$ cat config.mk
export PLATFORM = ihp-sg13g2
export DESIGN_NAME = mc_ctrl_fsm
export DESIGN_NICKNAME = d
export VERILOG_FILES = /design/src/rtl/mc_pkg.sv /design/src/rtl/mc_lmsm_seq.sv /design/src/rtl/mc_ctrl_fsm.sv
export SDC_FILE = /design/constraint.sdc
export NUM_CORES = 1
export LEC_CHECK = 0
export CAP_MARGIN = 40
export CORE_MARGIN = 20
export CORE_UTILIZATION = 58
export CTS_CLUSTER_SIZE = 8
export DETAILED_ROUTE_END_ITERATION = 16
export DONT_BUFFER_PORTS = 1
export GPL_TIMING_DRIVEN = 1
export PLACE_DENSITY = 0.77
export SLEW_MARGIN = 20
export SYNTH_ARGS = -nofsm -noshare
export SYNTH_HDL_FRONTEND = slang
export SYNTH_SLANG_ARGS = --single-unit
$ cat constraint.sdc
create_clock -name clk -period 1.1 [get_ports clk]
set_input_delay 0 -clock clk [delete_from_list [all_inputs] [get_ports clk]]
set_output_delay 0 -clock clk [all_outputs]
set_load 0.005 [all_outputs]
$ cat src/rtl/mc_pkg.sv
// Shared encodings for the multicycle core: opcodes, controller states and
// the select/function codes understood by the ALU decoder and datapath.
package mc_pkg;

    localparam logic [3:0] OP_ADD = 4'b0000;
    localparam logic [3:0] OP_ADI = 4'b0001;
    localparam logic [3:0] OP_NDU = 4'b0010;
    localparam logic [3:0] OP_LHI = 4'b0011;
    localparam logic [3:0] OP_LW  = 4'b0100;
    localparam logic [3:0] OP_SW  = 4'b0101;
    localparam logic [3:0] OP_LM  = 4'b0110;
    localparam logic [3:0] OP_SM  = 4'b0111;
    localparam logic [3:0] OP_JAL = 4'b1000;
    localparam logic [3:0] OP_JLR = 4'b1001;
    localparam logic [3:0] OP_BEQ = 4'b1100;

    localparam logic [3:0] S_FETCH   = 4'd0;
    localparam logic [3:0] S_DECODE  = 4'd1;
    localparam logic [3:0] S_EXEC    = 4'd2;
    localparam logic [3:0] S_MEMRD   = 4'd3;
    localparam logic [3:0] S_MEMWR   = 4'd4;
    localparam logic [3:0] S_ALUWB   = 4'd5;
    localparam logic [3:0] S_MEMWB   = 4'd6;
    localparam logic [3:0] S_BRANCH  = 4'd7;
    localparam logic [3:0] S_LMSM    = 4'd8;
    localparam logic [3:0] S_HALTERR = 4'd9;

    localparam logic [2:0] ALU_ADD   = 3'b000;
    localparam logic [2:0] ALU_NAND  = 3'b001;
    localparam logic [2:0] ALU_PASSB = 3'b010;
    localparam logic [2:0] ALU_CMP   = 3'b011;
    localparam logic [2:0] ALU_ADDNF = 3'b100;

    localparam logic [1:0] PC_INC  = 2'b00;
    localparam logic [1:0] PC_IMM6 = 2'b01;
    localparam logic [1:0] PC_IMM9 = 2'b10;
    localparam logic [1:0] PC_RB   = 2'b11;

    localparam logic [1:0] WD_ALU = 2'b00;
    localparam logic [1:0] WD_MEM = 2'b01;
    localparam logic [1:0] WD_LHI = 2'b10;
    localparam logic [1:0] WD_PC1 = 2'b11;

    localparam logic [1:0] AD_PC   = 2'b00;
    localparam logic [1:0] AD_ALU  = 2'b01;
    localparam logic [1:0] AD_LMSM = 2'b10;

    localparam logic [1:0] BS_RB   = 2'b00;
    localparam logic [1:0] BS_IMM6 = 2'b01;
    localparam logic [1:0] BS_ONE  = 2'b10;

    // ALU function for an opcode, used both in EXEC and held through writeback.
    function automatic logic [2:0] alu_f_for(input logic [3:0] op);
        case (op)
            OP_NDU:               return ALU_NAND;
            OP_LHI, OP_LW, OP_SW: return ALU_ADDNF;
            OP_BEQ:               return ALU_CMP;
            default:              return ALU_ADD;
        endcase
    endfunction

    function automatic logic [1:0] b_src_for(input logic [3:0] op);
        case (op)
            OP_ADI, OP_LW, OP_SW: return BS_IMM6;
            default:              return BS_RB;
        endcase
    endfunction

endpackage

$ cat src/rtl/mc_lmsm_seq.sv
// LM/SM mask scanner: walks mask bits 1..7, counting completed transfers
// in lmsm_off; clear bits are skipped one per cycle.
module mc_lmsm_seq
    import mc_pkg::*;
(
    input  logic       clk,
    input  logic       rst_n,
    input  logic       start,
    input  logic       active,
    input  logic [7:0] mask,
    input  logic       mem_ready,
    output logic [2:0] index,
    output logic [2:0] lmsm_off,
    output logic       bit_set,
    output logic       xfer,
    output logic       done
);

    logic step;

    assign bit_set = mask[index];
    assign xfer    = active & bit_set & mem_ready;
    assign step    = active & (~bit_set | mem_ready);
    assign done    = step & (index == 3'd7);

    // Index starts at 1: bit 0 would address R0, which is the PC.
    always_ff @(posedge clk or negedge rst_n) begin
        if (!rst_n) begin
            index    <= 3'd1;
            lmsm_off <= '0;
        end else if (start) begin
            index    <= 3'd1;
            lmsm_off <= '0;
        end else if (step) begin
            index <= index + 3'd1;
            if (xfer) begin
                lmsm_off <= lmsm_off + 3'd1;
            end
        end
    end

endmodule

$ cat src/rtl/mc_ctrl_fsm.sv
// Multicycle control unit: sequences fetch/decode/execute/memory/writeback
// and LM/SM transfers, driving register-file, PC/IR and memory controls.
module mc_ctrl_fsm
    import mc_pkg::*;
#(
    parameter int ADDR_W = 16
) (
    input  logic        clk,
    input  logic        rst_n,
    input  logic [15:0] ir,
    input  logic        mem_ready,
    input  logic        alu_eq,
    output logic        ir_we,
    output logic        pc_we,
    output logic [1:0]  pc_src,
    output logic        mem_req,
    output logic        mem_wr,
    output logic [1:0]  addr_src,
    output logic [2:0]  lmsm_off,
    output logic [2:0]  ra1,
    output logic [2:0]  ra2,
    output logic [2:0]  wa3,
    output logic        reg_we,
    output logic [1:0]  wd_src,
    output logic [2:0]  alu_f,
    output logic [1:0]  alu_b_src,
    output logic        busy
);

    if (ADDR_W != 16) begin : g_addr_w_chk
        $error("mc_ctrl_fsm: ADDR_W must match the 16-bit datapath word");
    end

    logic [3:0] state, state_nxt;
    logic [3:0] op;
    logic [2:0] f_ra, f_rb, f_rc;
    logic       lmsm_start;
    logic [2:0] ls_index, ls_off;
    logic       ls_bit_set, ls_xfer, ls_done;

    assign op   = ir[15:12];
    assign f_ra = ir[11:9];
    assign f_rb = ir[8:6];
    assign f_rc = ir[5:3];

    assign lmsm_start = (state == S_DECODE) && ((op == OP_LM) || (op == OP_SM));

    mc_lmsm_seq u_lmsm_seq (
        .clk       (clk),
        .rst_n     (rst_n),
        .start     (lmsm_start),
        .active    (state == S_LMSM),
        .mask      (ir[7:0]),
        .mem_ready (mem_ready),
        .index     (ls_index),
        .lmsm_off  (ls_off),
        .bit_set   (ls_bit_set),
        .xfer      (ls_xfer),
        .done      (ls_done)
    );

    always_ff @(posedge clk or negedge rst_n) begin
        if (!rst_n) begin
            state <= S_FETCH;
        end else begin
            state <= state_nxt;
        end
    end

    always_comb begin
        state_nxt = state;
        ir_we     = 1'b0;
        pc_we     = 1'b0;
        pc_src    = PC_INC;
        mem_req   = 1'b0;
        mem_wr    = 1'b0;
        addr_src  = AD_PC;
        lmsm_off  = ls_off;
        ra1       = f_ra;
        ra2       = f_rb;
        wa3       = '0;
        reg_we    = 1'b0;
        wd_src    = WD_ALU;
        alu_f     = ALU_ADD;
        alu_b_src = BS_RB;
        busy      = (state != S_FETCH);

        case (state)
            S_FETCH: begin
                mem_req = 1'b1;
                if (mem_ready) begin
                    ir_we     = 1'b1;
                    pc_we     = 1'b1;
                    state_nxt = S_DECODE;
                end
            end
            S_DECODE: begin
                case (op)
                    OP_LHI:         state_nxt = S_ALUWB;
                    OP_JAL, OP_JLR: state_nxt = S_BRANCH;
                    OP_LM, OP_SM:   state_nxt = S_LMSM;
                    default:        state_nxt = S_EXEC;
                endcase
            end
            S_EXEC: begin
                alu_f     = alu_f_for(op);
                alu_b_src = b_src_for(op);
                case (op)
                    OP_ADD, OP_ADI, OP_NDU: state_nxt = S_ALUWB;
                    OP_LW:                  state_nxt = S_MEMRD;
                    OP_SW:                  state_nxt = S_MEMWR;
                    OP_BEQ:                 state_nxt = S_BRANCH;
                    default:                state_nxt = S_FETCH;
                endcase
            end
            S_ALUWB: begin
                reg_we    = 1'b1;
                alu_f     = alu_f_for(op);
                alu_b_src = b_src_for(op);
                wd_src    = (op == OP_LHI) ? WD_LHI : WD_ALU;
                wa3       = (op == OP_ADI) ? f_rb : ((op == OP_LHI) ? f_ra : f_rc);
                state_nxt = S_FETCH;
            end
            // Address ALU settings stay applied so the address is stable while waiting.
            S_MEMRD: begin
                mem_req   = 1'b1;
                addr_src  = AD_ALU;
                alu_f     = ALU_ADDNF;
                alu_b_src = BS_IMM6;
                if (mem_ready) state_nxt = S_MEMWB;
            end
            S_MEMWR: begin
                mem_req   = 1'b1;
                mem_wr    = 1'b1;
                addr_src  = AD_ALU;
                alu_f     = ALU_ADDNF;
                alu_b_src = BS_IMM6;
                if (mem_ready) state_nxt = S_FETCH;
            end
            S_MEMWB: begin
                reg_we    = 1'b1;
                wd_src    = WD_MEM;
                wa3       = f_ra;
                alu_f     = ALU_PASSB;
                state_nxt = S_FETCH;
            end
            S_BRANCH: begin
                if (op == OP_BEQ) begin
                    alu_f  = ALU_CMP;
                    pc_src = PC_IMM6;
                    pc_we  = alu_eq;
                end else begin
                    reg_we = 1'b1;
                    wa3    = f_ra;
                    wd_src = WD_PC1;
                    pc_we  = 1'b1;
                    pc_src = (op == OP_JAL) ? PC_IMM9 : PC_RB;
                end
                state_nxt = S_FETCH;
            end
            S_LMSM: begin
                addr_src = AD_LMSM;
                mem_req  = ls_bit_set;
                if (op == OP_SM) begin
                    mem_wr = ls_bit_set;
                    ra2    = ls_index;
                end else begin
                    reg_we = ls_xfer;
                    wd_src = WD_MEM;
                    wa3    = ls_index;
                    alu_f  = ALU_ADDNF;
                end
                if (ls_done) state_nxt = S_FETCH;
            end
            default: state_nxt = S_FETCH;
        endcase

        // Outputs are forced idle for the whole reset window, aborting any access.
        if (!rst_n) begin
            ir_we     = 1'b0;
            pc_we     = 1'b0;
            pc_src    = '0;
            mem_req   = 1'b0;
            mem_wr    = 1'b0;
            addr_src  = '0;
            lmsm_off  = '0;
            ra1       = '0;
            ra2       = '0;
            wa3       = '0;
            reg_we    = 1'b0;
            wd_src    = '0;
            alu_f     = '0;
            alu_b_src = '0;
            busy      = 1'b0;
        end
    end

endmodule

$ cat ihp-sg13g2_excerpts/config.mk
# Excerpt of ihp-sg13g2/config.mk
# The design's config.mk overrides what is set with ?=.
export DONT_USE_CELLS += \
sg13g2_lgcp_1 \
sg13g2_sighold \
sg13g2_slgcp_1 \
sg13g2_dfrbp_2
export IO_PLACER_V ?= Metal2
export IO_PLACER_H ?= Metal3
export MIN_ROUTING_LAYER    ?= Metal2
export MAX_ROUTING_LAYER    ?= Metal5
$ cat ihp-sg13g2_excerpts/tech.lef
# Excerpt of ihp-sg13g2/lef/sg13g2_tech.lef
LAYER Metal2
  TYPE ROUTING ;
  DIRECTION VERTICAL ;
  PITCH 0.48 ;
  WIDTH 0.20 ;
END Metal2
LAYER Metal3
  TYPE ROUTING ;
  DIRECTION HORIZONTAL ;
  PITCH 0.42 ;
  WIDTH 0.20 ;
END Metal3
LAYER Metal4
  TYPE ROUTING ;
  DIRECTION VERTICAL ;
  PITCH 0.48 ;
  WIDTH 0.20 ;
END Metal4
LAYER Metal5
  TYPE ROUTING ;
  DIRECTION HORIZONTAL ;
  PITCH 0.42 ;
  WIDTH 0.20 ;
END Metal5
# Excerpt of ihp-sg13g2/lef/sg13g2_stdcell.lef
SITE CoreSite
  CLASS CORE ;
  SIZE 0.48 BY 3.78 ;
END CoreSite
$ cat ihp-sg13g2_excerpts/setRC.tcl
# Excerpt of ihp-sg13g2/setRC.tcl
# Resistance in kohm and capacitance in pF, per um of wire. Final timing uses extracted values instead.
set_layer_rc -layer Metal2 -resistance 2.53519E-03 -capacitance 1.69121E-04
set_layer_rc -layer Metal3 -resistance 1.54329E-03 -capacitance 1.82832E-04
set_layer_rc -layer Metal4 -resistance 6.31424E-04 -capacitance 1.66454E-04
set_layer_rc -layer Metal5 -resistance 6.84051E-04 -capacitance 8.57431E-05
set_wire_rc -signal -resistance 2.07259E-03 -capacitance 1.73072E-04
set_wire_rc -clock -resistance 2.48603E-03 -capacitance 1.44812E-04
$ cat ihp-sg13g2_excerpts/cells.lib
/* Parts of the Liberty data used for synthesis and timing (excerpt, values as in the source). It
   holds, for a selection of cell families, the type with the most total area after synthesis (run
   1). It also covers part of the worst setup path after synthesis (run 1). Delay tables are given
   for some arcs of that path. Other cells, attributes and tables are omitted. */
/* ihp-sg13g2/lib/sg13g2_stdcell_typ_1p20V_25C.lib */
library (sg13g2_stdcell_typ_1p20V_25C) {
  delay_model : table_lookup;
  capacitive_load_unit (1,pf);
  leakage_power_unit : "1pW";
  time_unit : "1ns";
  voltage_unit : "1V";
  nom_temperature : 25;
  nom_voltage : 1.2;
  operating_conditions (sg13g2_stdcell_typ_1p20V_25C) {
    process : 1;
    temperature : 25;
    voltage : 1.2;
  }
  lu_table_template (TIMING_DELAY_7x7ds1) {
    variable_1 : input_net_transition;
    variable_2 : total_output_net_capacitance;
  }
  cell (sg13g2_a21oi_1) {
    area : 9.072;
    cell_leakage_power : 114.477;
    pin (Y) {
      direction : "output";
      function : "!((A1*A2)+B1)";
    }
    pin (A1) {
      direction : "input";
      capacitance : 0.00301392;
      rise_capacitance : 0.00298592;
      fall_capacitance : 0.00304192;
    }
    pin (A2) {
      direction : "input";
      capacitance : 0.00304949;
      rise_capacitance : 0.00309582;
      fall_capacitance : 0.00300316;
    }
    pin (B1) {
      direction : "input";
      capacitance : 0.00287829;
      rise_capacitance : 0.0029488;
      fall_capacitance : 0.00280779;
    }
  }
  cell (sg13g2_and2_1) {
    area : 9.072;
    cell_leakage_power : 137.61;
    pin (X) {
      direction : "output";
      function : "(A*B)";
    }
    pin (A) {
      direction : "input";
      capacitance : 0.00254256;
      rise_capacitance : 0.00254437;
      fall_capacitance : 0.00254074;
    }
    pin (B) {
      direction : "input";
      capacitance : 0.00253612;
      rise_capacitance : 0.0025895;
      fall_capacitance : 0.00248274;
    }
  }
  cell (sg13g2_buf_8) {
    area : 23.5872;
    pin (X) {
      direction : "output";
      function : "A";
      timing () {
        related_pin : "A";
        timing_sense : positive_unate;
        timing_type : combinational;
        cell_fall (TIMING_DELAY_7x7ds1) {
          index_1 ("0.0186, 0.0966, 0.174, 0.3294, 0.6408, 1.263, 2.5074");
          index_2 ("0.001, 0.1872, 0.312, 0.5184, 0.864, 1.44, 2.4");
          values ( \
            "0.0630408, 0.128584, 0.164302, 0.222447, 0.319423, 0.480942, 0.749679", \
            "0.100198, 0.166951, 0.202729, 0.260967, 0.357986, 0.519298, 0.787991", \
            "0.124937, 0.193854, 0.229647, 0.287936, 0.384826, 0.546217, 0.814808", \
            "0.160674, 0.234479, 0.270332, 0.328381, 0.425315, 0.58644, 0.855168", \
            "0.209615, 0.292884, 0.329405, 0.386781, 0.483137, 0.643491, 0.912004", \
            "0.270826, 0.368124, 0.405768, 0.465241, 0.5607, 0.720198, 0.98756", \
            "0.347584, 0.465706, 0.509064, 0.569767, 0.666411, 0.82741, 1.09411" \
          );
        }
      }
    }
    pin (A) {
      direction : "input";
      capacitance : 0.00856578;
      rise_capacitance : 0.00870885;
      fall_capacitance : 0.00842272;
    }
  }
  cell (sg13g2_dfrbpq_1) {
    area : 48.9888;
    cell_leakage_power : 510.516;
    pin (Q) {
      direction : "output";
      function : "IQ";
    }
    pin (CLK) {
      direction : "input";
      capacitance : 0.00276968;
      rise_capacitance : 0.00296935;
      fall_capacitance : 0.00253673;
    }
    pin (D) {
      direction : "input";
      capacitance : 0.00141962;
      rise_capacitance : 0.00140953;
      fall_capacitance : 0.00142972;
    }
    pin (RESET_B) {
      direction : "input";
      capacitance : 0.00508666;
      rise_capacitance : 0.00509659;
      fall_capacitance : 0.00507838;
    }
    ff (IQ,IQN) {
      clear : "RESET_B'";
      clocked_on : "CLK";
      next_state : "D";
    }
  }
  cell (sg13g2_mux2_1) {
    area : 18.144;
    cell_leakage_power : 246.339;
    pin (X) {
      direction : "output";
      function : "(!S*A0)+(S*A1)";
    }
    pin (A0) {
      direction : "input";
      capacitance : 0.00278055;
      rise_capacitance : 0.00282301;
      fall_capacitance : 0.00273808;
    }
    pin (A1) {
      direction : "input";
      capacitance : 0.00288461;
      rise_capacitance : 0.0029269;
      fall_capacitance : 0.00284232;
    }
    pin (S) {
      direction : "input";
      capacitance : 0.00505031;
      rise_capacitance : 0.00509659;
      fall_capacitance : 0.00500403;
    }
  }
  cell (sg13g2_nor2_1) {
    area : 7.2576;
    cell_leakage_power : 82.9235;
    pin (Y) {
      direction : "output";
      function : "!(A+B)";
      timing () {
        related_pin : "B";
        timing_sense : negative_unate;
        timing_type : combinational;
        cell_rise (TIMING_DELAY_7x7ds1) {
          index_1 ("0.0186, 0.0966, 0.174, 0.3294, 0.6408, 1.263, 2.5074");
          index_2 ("0.001, 0.0234, 0.039, 0.0648, 0.108, 0.18, 0.3");
          values ( \
            "0.0354437, 0.167884, 0.257977, 0.406183, 0.654438, 1.06774, 1.75696", \
            "0.0583183, 0.203188, 0.293381, 0.442158, 0.690831, 1.10461, 1.79402", \
            "0.0706742, 0.236449, 0.327929, 0.476635, 0.725244, 1.14, 1.82824", \
            "0.0875366, 0.294866, 0.395804, 0.54924, 0.798443, 1.21217, 1.90141", \
            "0.110238, 0.382659, 0.507416, 0.682432, 0.944948, 1.36212, 2.05097", \
            "0.139966, 0.503209, 0.664244, 0.885028, 1.19355, 1.64636, 2.34522", \
            "0.178398, 0.659607, 0.878351, 1.16965, 1.5666, 2.11326, 2.89652" \
          );
        }
      }
    }
    pin (A) {
      direction : "input";
      capacitance : 0.00304068;
      rise_capacitance : 0.00301218;
      fall_capacitance : 0.00306918;
    }
    pin (B) {
      direction : "input";
      capacitance : 0.00291906;
      rise_capacitance : 0.00299277;
      fall_capacitance : 0.00284534;
    }
  }
}
## Cells and area after synthesis (run 1), for the excerpt's cell types

Instances and area:

| cell | count | total area (µm²) |
|---|---|---|
| dfrbpq_1 | 10 | 489.9 |
| a21oi_1 | 18 | 163.3 |
| nor2_1 | 21 | 152.4 |
| and2_1 | 16 | 145.2 |
| mux2_1 | 6 | 108.9 |
| buf_8 | 2 | 47.2 |
| other types (26) | 113 | 1,141.1 |
| all cells | 186 | 2,247.9 |

## Slew, load and delay along the worst setup path after synthesis (run 1)

Ideal clock, no wire load.

| start of the path | value |
|---|---|
| path kind | register to register |
| launch clock arrival | 0.0000 ns |

Arcs:

| cell | pins | edges | input transition (ns) | output load (pF) | cell delay (ns) |
|---|---|---|---|---|---|
| dfrbpq_1 | CLK->Q | rise->fall | 0.0000 | 0.0084 | 0.1635 |
| buf_8 | A->X | fall->fall | 0.0358 | 0.0262 | 0.0801 |
| mux4_1 | S0->X | fall->rise | 0.0259 | 0.0060 | 0.1973 |
| mux2_2 | A1->X | rise->rise | 0.0468 | 0.0185 | 0.1295 |
| nand4_1 | D->Y | rise->fall | 0.0586 | 0.0050 | 0.1287 |
| xor2_1 | B->X | fall->fall | 0.1004 | 0.0028 | 0.1184 |
| nor2_1 | B->Y | fall->rise | 0.0524 | 0.0014 | 0.0479 |

| end of the path | value |
|---|---|
| data arrival time | 0.8653 ns |
| required time | 0.9786 ns |
| path slack | 0.1132 ns |

==> flow_summary.json, run 1 <==
{
  "status": "finished clean",
  "areaGrowthSynthToFinish_pct": 5.17,
  "startpoint": "u_lmsm_seq.index[1]",
  "synth_area_um2": 2250,
  "place.gp.congestion": 0.558,
  "cts_tree": "built",
  "period_needed_ps": 1050,
  "worstSkewPairLatency_ps": 160,
  "wl_per_cell_um": 28.6,
  "yosys.area.top_type_share": 0.218,
  "io_pins": 49,
  "portBuffers": 0,
  "start_kind": "register",
  "grt_first_pass_wirelength_um": 8250,
  "dieWidth_um": 102,
  "taps": 0,
  "hold_ws_ps": 14.8,
  "min_period_over_period": 0.957,
  "cts.sinks": 10,
  "rsz0062_at_grt": "true",
  "routed_wl_um": 5660,
  "drc_errors": 0,
  "final_cell_mix": "a21oi_1 (17), nor2_1 (17), buf_1 (15)",
  "synth_cell_type_count": 32,
  "skew_ps": 1.24,
  "p_leak_uw": 0.0812,
  "syn_nets": 206,
  "grt.overflow.total": 0,
  "cp_max_fo": 6,
  "worst-r2r-setup-slack_ps": 60,
  "worstRegToRegCells": 7,
  "vias_per_cell": 6.94,
  "clockBufferDepth": 2,
  "drive_gt1_frac": 0.162,
  "fillers": 189,
  "regArea_um2": 499,
  "ant_nets": 0,
  "core_um2": 3510,
  "initialDrtViolationCount": 111,
  "grt_use_total": 0.0707,
  "worst_pin_slew_ps": 263,
  "placed_cell_area_um2": 2180,
  "fin_nets": 220,
  "initial_core_util": 0.640,
  "first_pass_iters": 4,
  "fin_area_um2": 2360,
  "grt_pass1_vias": 1288,
  "vias": 1374,
  "cp-end-kind": "primary output",
  "hold_path.class": "in2reg",
  "vdd_drop_max_mv": 4.43,
  "cts_root_buf": "buf_2",
  "reg2reg_to": "u_lmsm_seq.index[1]",
  "drv_slew": 0,
  "syn_inst": 186,
  "drv_fanout": 0,
  "rows": 15,
  "htree_levels": 1,
  "yosysSeqAreaShare": 0.218,
  "arrival_ps": 1050,
  "setup_viol": 0,
  "grt_start_max_net_pins": 16,
  "antennaDiodeCount": 0,
  "powerDensity_nw_per_um2": 737,
  "synth_seq_cells": 10,
  "yosysWarnings": 1,
  "fin_util": 0.673,
  "antenna_found_initial": 0,
  "dp.final_hpwl_um": 4270,
  "die-area_um2": 10500,
  "multiInputGateArea_um2": 1580,
  "cp-endpoint": "reg_we",
  "synth_area_per_cell_um2": 12.1,
  "ys_top_cells_by_area": "dfrbpq_1 (22%), a21oi_1 (7.3%), nor2_1 (6.8%)",
  "drv_cap": 0,
  "worstSetupPathType": "reg2out",
  "die_h_um": 102,
  "clk_pin_slew_worst_paths_ps": 60,
  "r2r_start": "state[0]",
  "cts_buffers": 3,
  "synth_top_cell_by_area": "dfrbpq_1",
  "max_slew_margin": 0.895,
  "max_freq_ghz": 0.950,
  "crit_required_ps": 1100,
  "final-hold-violation-count": 0
}
## worst min-delay path by stage
stage,from,end,slack (ps),cells after the start
after floorplan,ir[9],ra1[0],60,1
after CTS,mem_ready,u_lmsm_seq.lmsm_off[2],5,3
final,mem_ready,u_lmsm_seq.lmsm_off[2],10,3
after detailed placement,ir[10],ra1[1],70,1
after global placement,ir[10],ra1[1],80,1
after global routing,mem_ready,u_lmsm_seq.lmsm_off[1],8,3
## state kept, by name, summed over array words and instances, names as in the netlist
name	cells
state	4
u_lmsm_seq.index	3
u_lmsm_seq.lmsm_off	3
## per-layer routing
layer	wire length [um]	global-route usage	vias to the layer above	part of all wire
Metal1	-	-	671	-
Metal2	2590	0.164	630	0.46
Metal3	2780	0.122	71	0.49
Metal4	278	0.00138	2	0.049
Metal5	15	0	-	0.0026
## repair_timing
| item | in CTS | in global routing |
|---|---|---|
| gates cloned | 0 | 0 |
| pin swaps | 1 | 6 |
| setup endpoints to repair | 8 | 22 |
| gates resized for setup | 1 | 21 |
| setup buffers | 3 | 5 |
| hold endpoints to repair | 11 | 0 |
| hold buffers | 2 | 0 |
## power breakdown
| group | total, uW | switching [uW] | internal [uW] |
|---|---|---|---|
| combinational | 890 | 487 | 403 |
| clock | 134 | 79.7 | 54.5 |
| sequential | 718 | 69.3 | 649 |
## critical path: stages (launching register included)
cell      delay [ps]
dfrbpq_2         220
mux4_1           210
mux2_2           150
nand3_1          140
o21ai_1          170
## cell type report
cell class | instances | share of cell area
multi-input cells | 152 | 0.667
flip-flops and latches | 10 | 0.211
repair buffers | 24 | 0.0890
inverters | 8 | 0.0184
clock buffers | 3 | 0.0115
tie cells | 1 | 0.00307
## synthesized netlist by cell type
cell type,number
and2_1,16
and3_1,1
nor2b_2,2
a221oi_1,3
or2_1,2
buf_1,6
nand2b_2,1
and4_1,2
buf_2,5
buf_4,2
mux2_2,1
buf_8,2
o21ai_1,12
nor4_1,2
dfrbpq_1,10
nor2_1,21
a21o_1,3
nor2_2,2
nand2b_1,8
nor2b_1,7
nand2_1,14
mux2_1,6
tielo,1
nor3_1,7
nand4_1,4
nand3b_1,1
inv_1,8
a21oi_1,18
nand3_1,8
mux4_1,2
a22oi_1,5
xor2_1,4
## logic make-up (layout without fill, tap and decap cells)
kind of cell / count (synthesis) / after routing / synth area share
compound gates: 41 / 41 / 0.182
simple gates: 98 / 98 / 0.387
mux: 9 / 9 / 0.0912
xor+xnor: 4 / 4 / 0.0258
flops: 10 / 10 / 0.218
other cells: 1 / 1 / 0.00323
buf+inv: 23 / 35 / 0.0928
## metrics by stage
stage               worst slack, ps  std cells  TNS [ps]  total power [uW]
finish                         47.1        198         0              1740
global route                  -41.5        198     -75.8              1850
CTS                           -6.78        192     -6.78              1650
detailed placement             71.7        184         0              1510
global placement                108        184         0              1480
floorplan                       113        186         0              1400
No activity file was read; power rests on OpenSTA's default activity.
==> run 2: changes to the inputs <==
- ABC_AREA: not set -> 1
- CORE_AREA: not set -> 20 20 83 86
- CORE_MARGIN: 20 -> not set
- CORE_UTILIZATION: 58 -> not set
- DIE_AREA: not set -> 0 0 103 106
- GPL_TIMING_DRIVEN: 1 -> 0
- PLACE_DENSITY: 0.77 -> 0.71
==> run 2 against run 1 <==
  * The flow now finishes with violations (negative setup slack)
  * Global-route usage shrank 0.35 points
  * Clock power fell by 12%
  * Die area rose by 4.4%
  * Setup slack worse by 94 ps
  * Sequential power is 5.7% higher
  * Wire length increased by 0.67%
  * First-iteration DRC count up 0.90%
  * Highest routed layer is now Metal4
  * Critical endpoint is now u_lmsm_seq.lmsm_off[1]
  * Non-clock buffer count grew 1
  * Maximum frequency down 8.2%
  * Synthesized cell count is 13% higher
  * Register-to-register slack worse by 110 ps
==> flow_summary.json, run 2 <==
{
  "grt_first_pass_wirelength_um": 8150,
  "areaGrowthSynthToFinish_pct": 17.0,
  "syn_nets": 230,
  "p_comb_frac": 0.492,
  "multiInputGateArea_um2": 1430,
  "powerDensity_nw_per_um2": 715,
  "clk_pin_slew_worst_paths_ps": 50,
  "worst-r2r-setup-slack_ps": -50,
  "rsz0062_at_grt": "true",
  "worstSetupPathType": "reg2reg",
  "regArea_um2": 499,
  "crit_buf_inv": 0,
  "internal-power_uw": 1040,
  "min_period_over_period": 1.04,
  "max_slew_margin": 0.909,
  "antennaDiodeCount": 0,
  "metal3_wirelength_um": 2400,
  "worstRegToRegCells": 9,
  "grt.overflow.total": 0,
  "crit_slowest_cell": "dfrbpq_2",
  "pre_cts_slack_ps": -43.0,
  "busiest_layer": "Metal2",
  "metal2_usage": 0.182,
  "grt_use_metal3": 0.0997,
  "path_cells": "nor2_1 -> nor3_1 -> nor2_2 -> nand2_2 -> nand2_2 -> nor2_2 -> and2_1 -> nor2_2 -> nor2b_2",
  "switching_share": 0.401,
  "initial_core_util": 0.548,
  "synth_seq_cells": 10,
  "slowest_delay_ps": 250,
  "fin_util": 0.641,
  "drive_gt1_frac": 0.230,
  "worst_pin_slew_ps": 227,
  "yosysWarnings": 1,
  "yosysSeqAreaShare": 0.237,
  "grt_start_max_net_pins": 11,
  "yosys_most_used_dff": "dfrbpq_1",
  "synth_area_per_cell_um2": 9.84,
  "fin_nets": 257,
  "drv_slew": 0,
  "cp-endpoint": "u_lmsm_seq.lmsm_off[1]",
  "max_freq_ghz": 0.872,
  "cp.depth": 9,
  "cp-end-kind": "register",
  "start_kind": "register",
  "synthTopCellsByCount": "nand2_1 (40), nor2_1 (39), inv_1 (37)",
  "grt_use_total": 0.0672,
  "r2r_start": "u_lmsm_seq.index[2]",
  "cp_max_fo": 6,
  "crit_required_ps": 1140,
  "die_h_um": 106,
  "drv_cap": 0,
  "cts.sinks": 10,
  "first_pass_iters": 4,
  "portBuffers": 0,
  "p_leak_uw": 0.0888,
  "cts_tree": "built",
  "startpoint": "u_lmsm_seq.index[2]",
  "dieWidth_um": 103,
  "synth_top_cell_by_area": "dfrbpq_1",
  "syn_inst": 210,
  "metal4_length_um": 191,
  "hold_path.class": "in2out",
  "setup_ws_ps": -47.3,
  "switchingPower_uw": 693,
  "grt_use_metal4": 0,
  "initialDrtViolationCount": 112,
  "rows": 16,
  "setup_viol": 4,
  "antenna_found_initial": 0,
  "drt-metal2-wl_um": 3110,
  "ys_top_cells_by_area": "dfrbpq_1 (24%), nand2_1 (14%), nor2_1 (14%)",
  "core_um2": 3770,
  "synth_cell_type_count": 23,
  "dp.final_hpwl_um": 4380,
  "seq_power_share": 0.439,
  "worstSkewPairLatency_ps": 150,
  "place.gp.congestion": 0.550,
  "vias_per_cell": 6.19,
  "top_register": "state",
  "cts_root_buf": "buf_2",
  "final-hold-violation-count": 0,
  "yosysMostFrequentCell": "nand2_1",
  "htree_levels": 1,
  "skew_ps": 0.567,
  "grt_pass1_vias": 1269,
  "cts_buffers": 3,
  "wl_per_cell_um": 24.3,
  "fillers": 243,
  "io_pins": 49,
  "violations": "negative setup slack",
  "largest_reg_flops": 4,
  "hold_ws_ps": 67.5,
  "status": "finished, violations left",
  "synth_area_um2": 2070,
  "final_cell_mix": "nor2_1 (32), inv_1 (32), nand2_1 (29)",
  "clkPwrFrac": 0.068,
  "yosys.area.top_type_share": 0.237,
  "arrival_ps": 1190,
  "routed_wl_um": 5700,
  "die-area_um2": 10900,
  "vdd_drop_max_mv": 6.79,
  "vias": 1455,
  "clockBufferDepth": 2,
  "reg2reg_to": "u_lmsm_seq.lmsm_off[1]",
  "crit_top_cell": "nor2_2",
  "reg_top3": "state: 4 flops, u_lmsm_seq.index: 3 flops, u_lmsm_seq.lmsm_off: 3 flops",
  "taps": 0,
  "drc_errors": 0,
  "ant_nets": 0,
  "path_delay_family": "simple AND/OR/NAND/NOR gates",
  "period_needed_ps": 1150,
  "drv_fanout": 0
}
run 2: cell types whose count changed after synthesis, sizes merged, moves of 4 or more:
| cell | delta |
|---|---|
| inv | +32 |
| nand2 | +30 |
| nor2 | +19 |
| and2 | -15 |
| buf | -12 |
| mux2 | -7 |
| nor2b | -7 |
| nand2b | -6 |
| xor2 | -4 |
run 2: kinds of logic (layout without fill, tap and decap cells):
logic type             Yosys count  in the layout  share of synthesized area
AO/OA/AOI/OAI                   38             38                      0.172
flip-flops                      10             10                      0.237
AND/OR/NAND/NOR                118            118                      0.469
other                            1              1                    0.00351
buffers and inverters           43             68                      0.119
run 2: cell type report:
cell class                      count  share of cell area
Buffer                              3             0.00900
Inverter                           40              0.0990
Timing Repair Buffer               22              0.0810
Tie cell                            1             0.00300
Clock buffer                        3              0.0113
Multi-Input combinational cell    156               0.590
Sequential cell                    10               0.206
run 2: worst register-to-register path, stage delays in order (launching register included):
cell and delay [ps]:
dfrbpq_2 250, nor2_1 70, nor3_1 170, nor2_2 70, nand2_2 60, nand2_2 60
nor2_2 130, and2_1 140, nor2_2 50, nor2b_2 40
run 2: what timing repair did:
item	in CTS	in global routing
hold endpoints to repair	10	0
endpoints found under the setup margin	21	23
setup buffers	6	12
pin swaps	4	17
hold buffers	1	0
resized for setup	10	28
run 2: power by group through the flow:
stage / clock, uW / sequential, uW / combinational (uW)
after floorplan: 0 / 717 / 500
after global placement: 0 / 742 / 608
after detailed placement: 0 / 744 / 636
after CTS: 122 / 744 / 686
after global routing: 137 / 766 / 938
final: 118 / 759 / 851
run 2: layer usage:
metal   vias up  share of wire
Metal5        -              0
Metal4        0          0.034
Metal3       51           0.42
Metal2      681           0.54
Metal1      723              -
run 2: how the worst min path moves through the flow:
stage	start	to	depth (start not counted)
after global routing	ir[11]	ra1[2]	2
after floorplan	ir[9]	ra1[0]	2
after global placement	ir[11]	ra1[2]	2
after detailed placement	ir[9]	ra1[0]	2
after CTS	ir[9]	ra1[0]	2
final	ir[11]	ra1[2]	2
run 2: through the flow:
step | instances | total power (uW) | cell area, um^2 | setup TNS [ps]
final | 235 | 1730 | 2420 | -67.2
after global routing | 235 | 1840 | 2420 | -480
after CTS | 222 | 1550 | 2220 | -6.20
after detailed placement | 212 | 1380 | 2080 | -96.8
after floorplan | 210 | 1220 | 2070 | 0
after global placement | 210 | 1350 | 2070 | -11.7
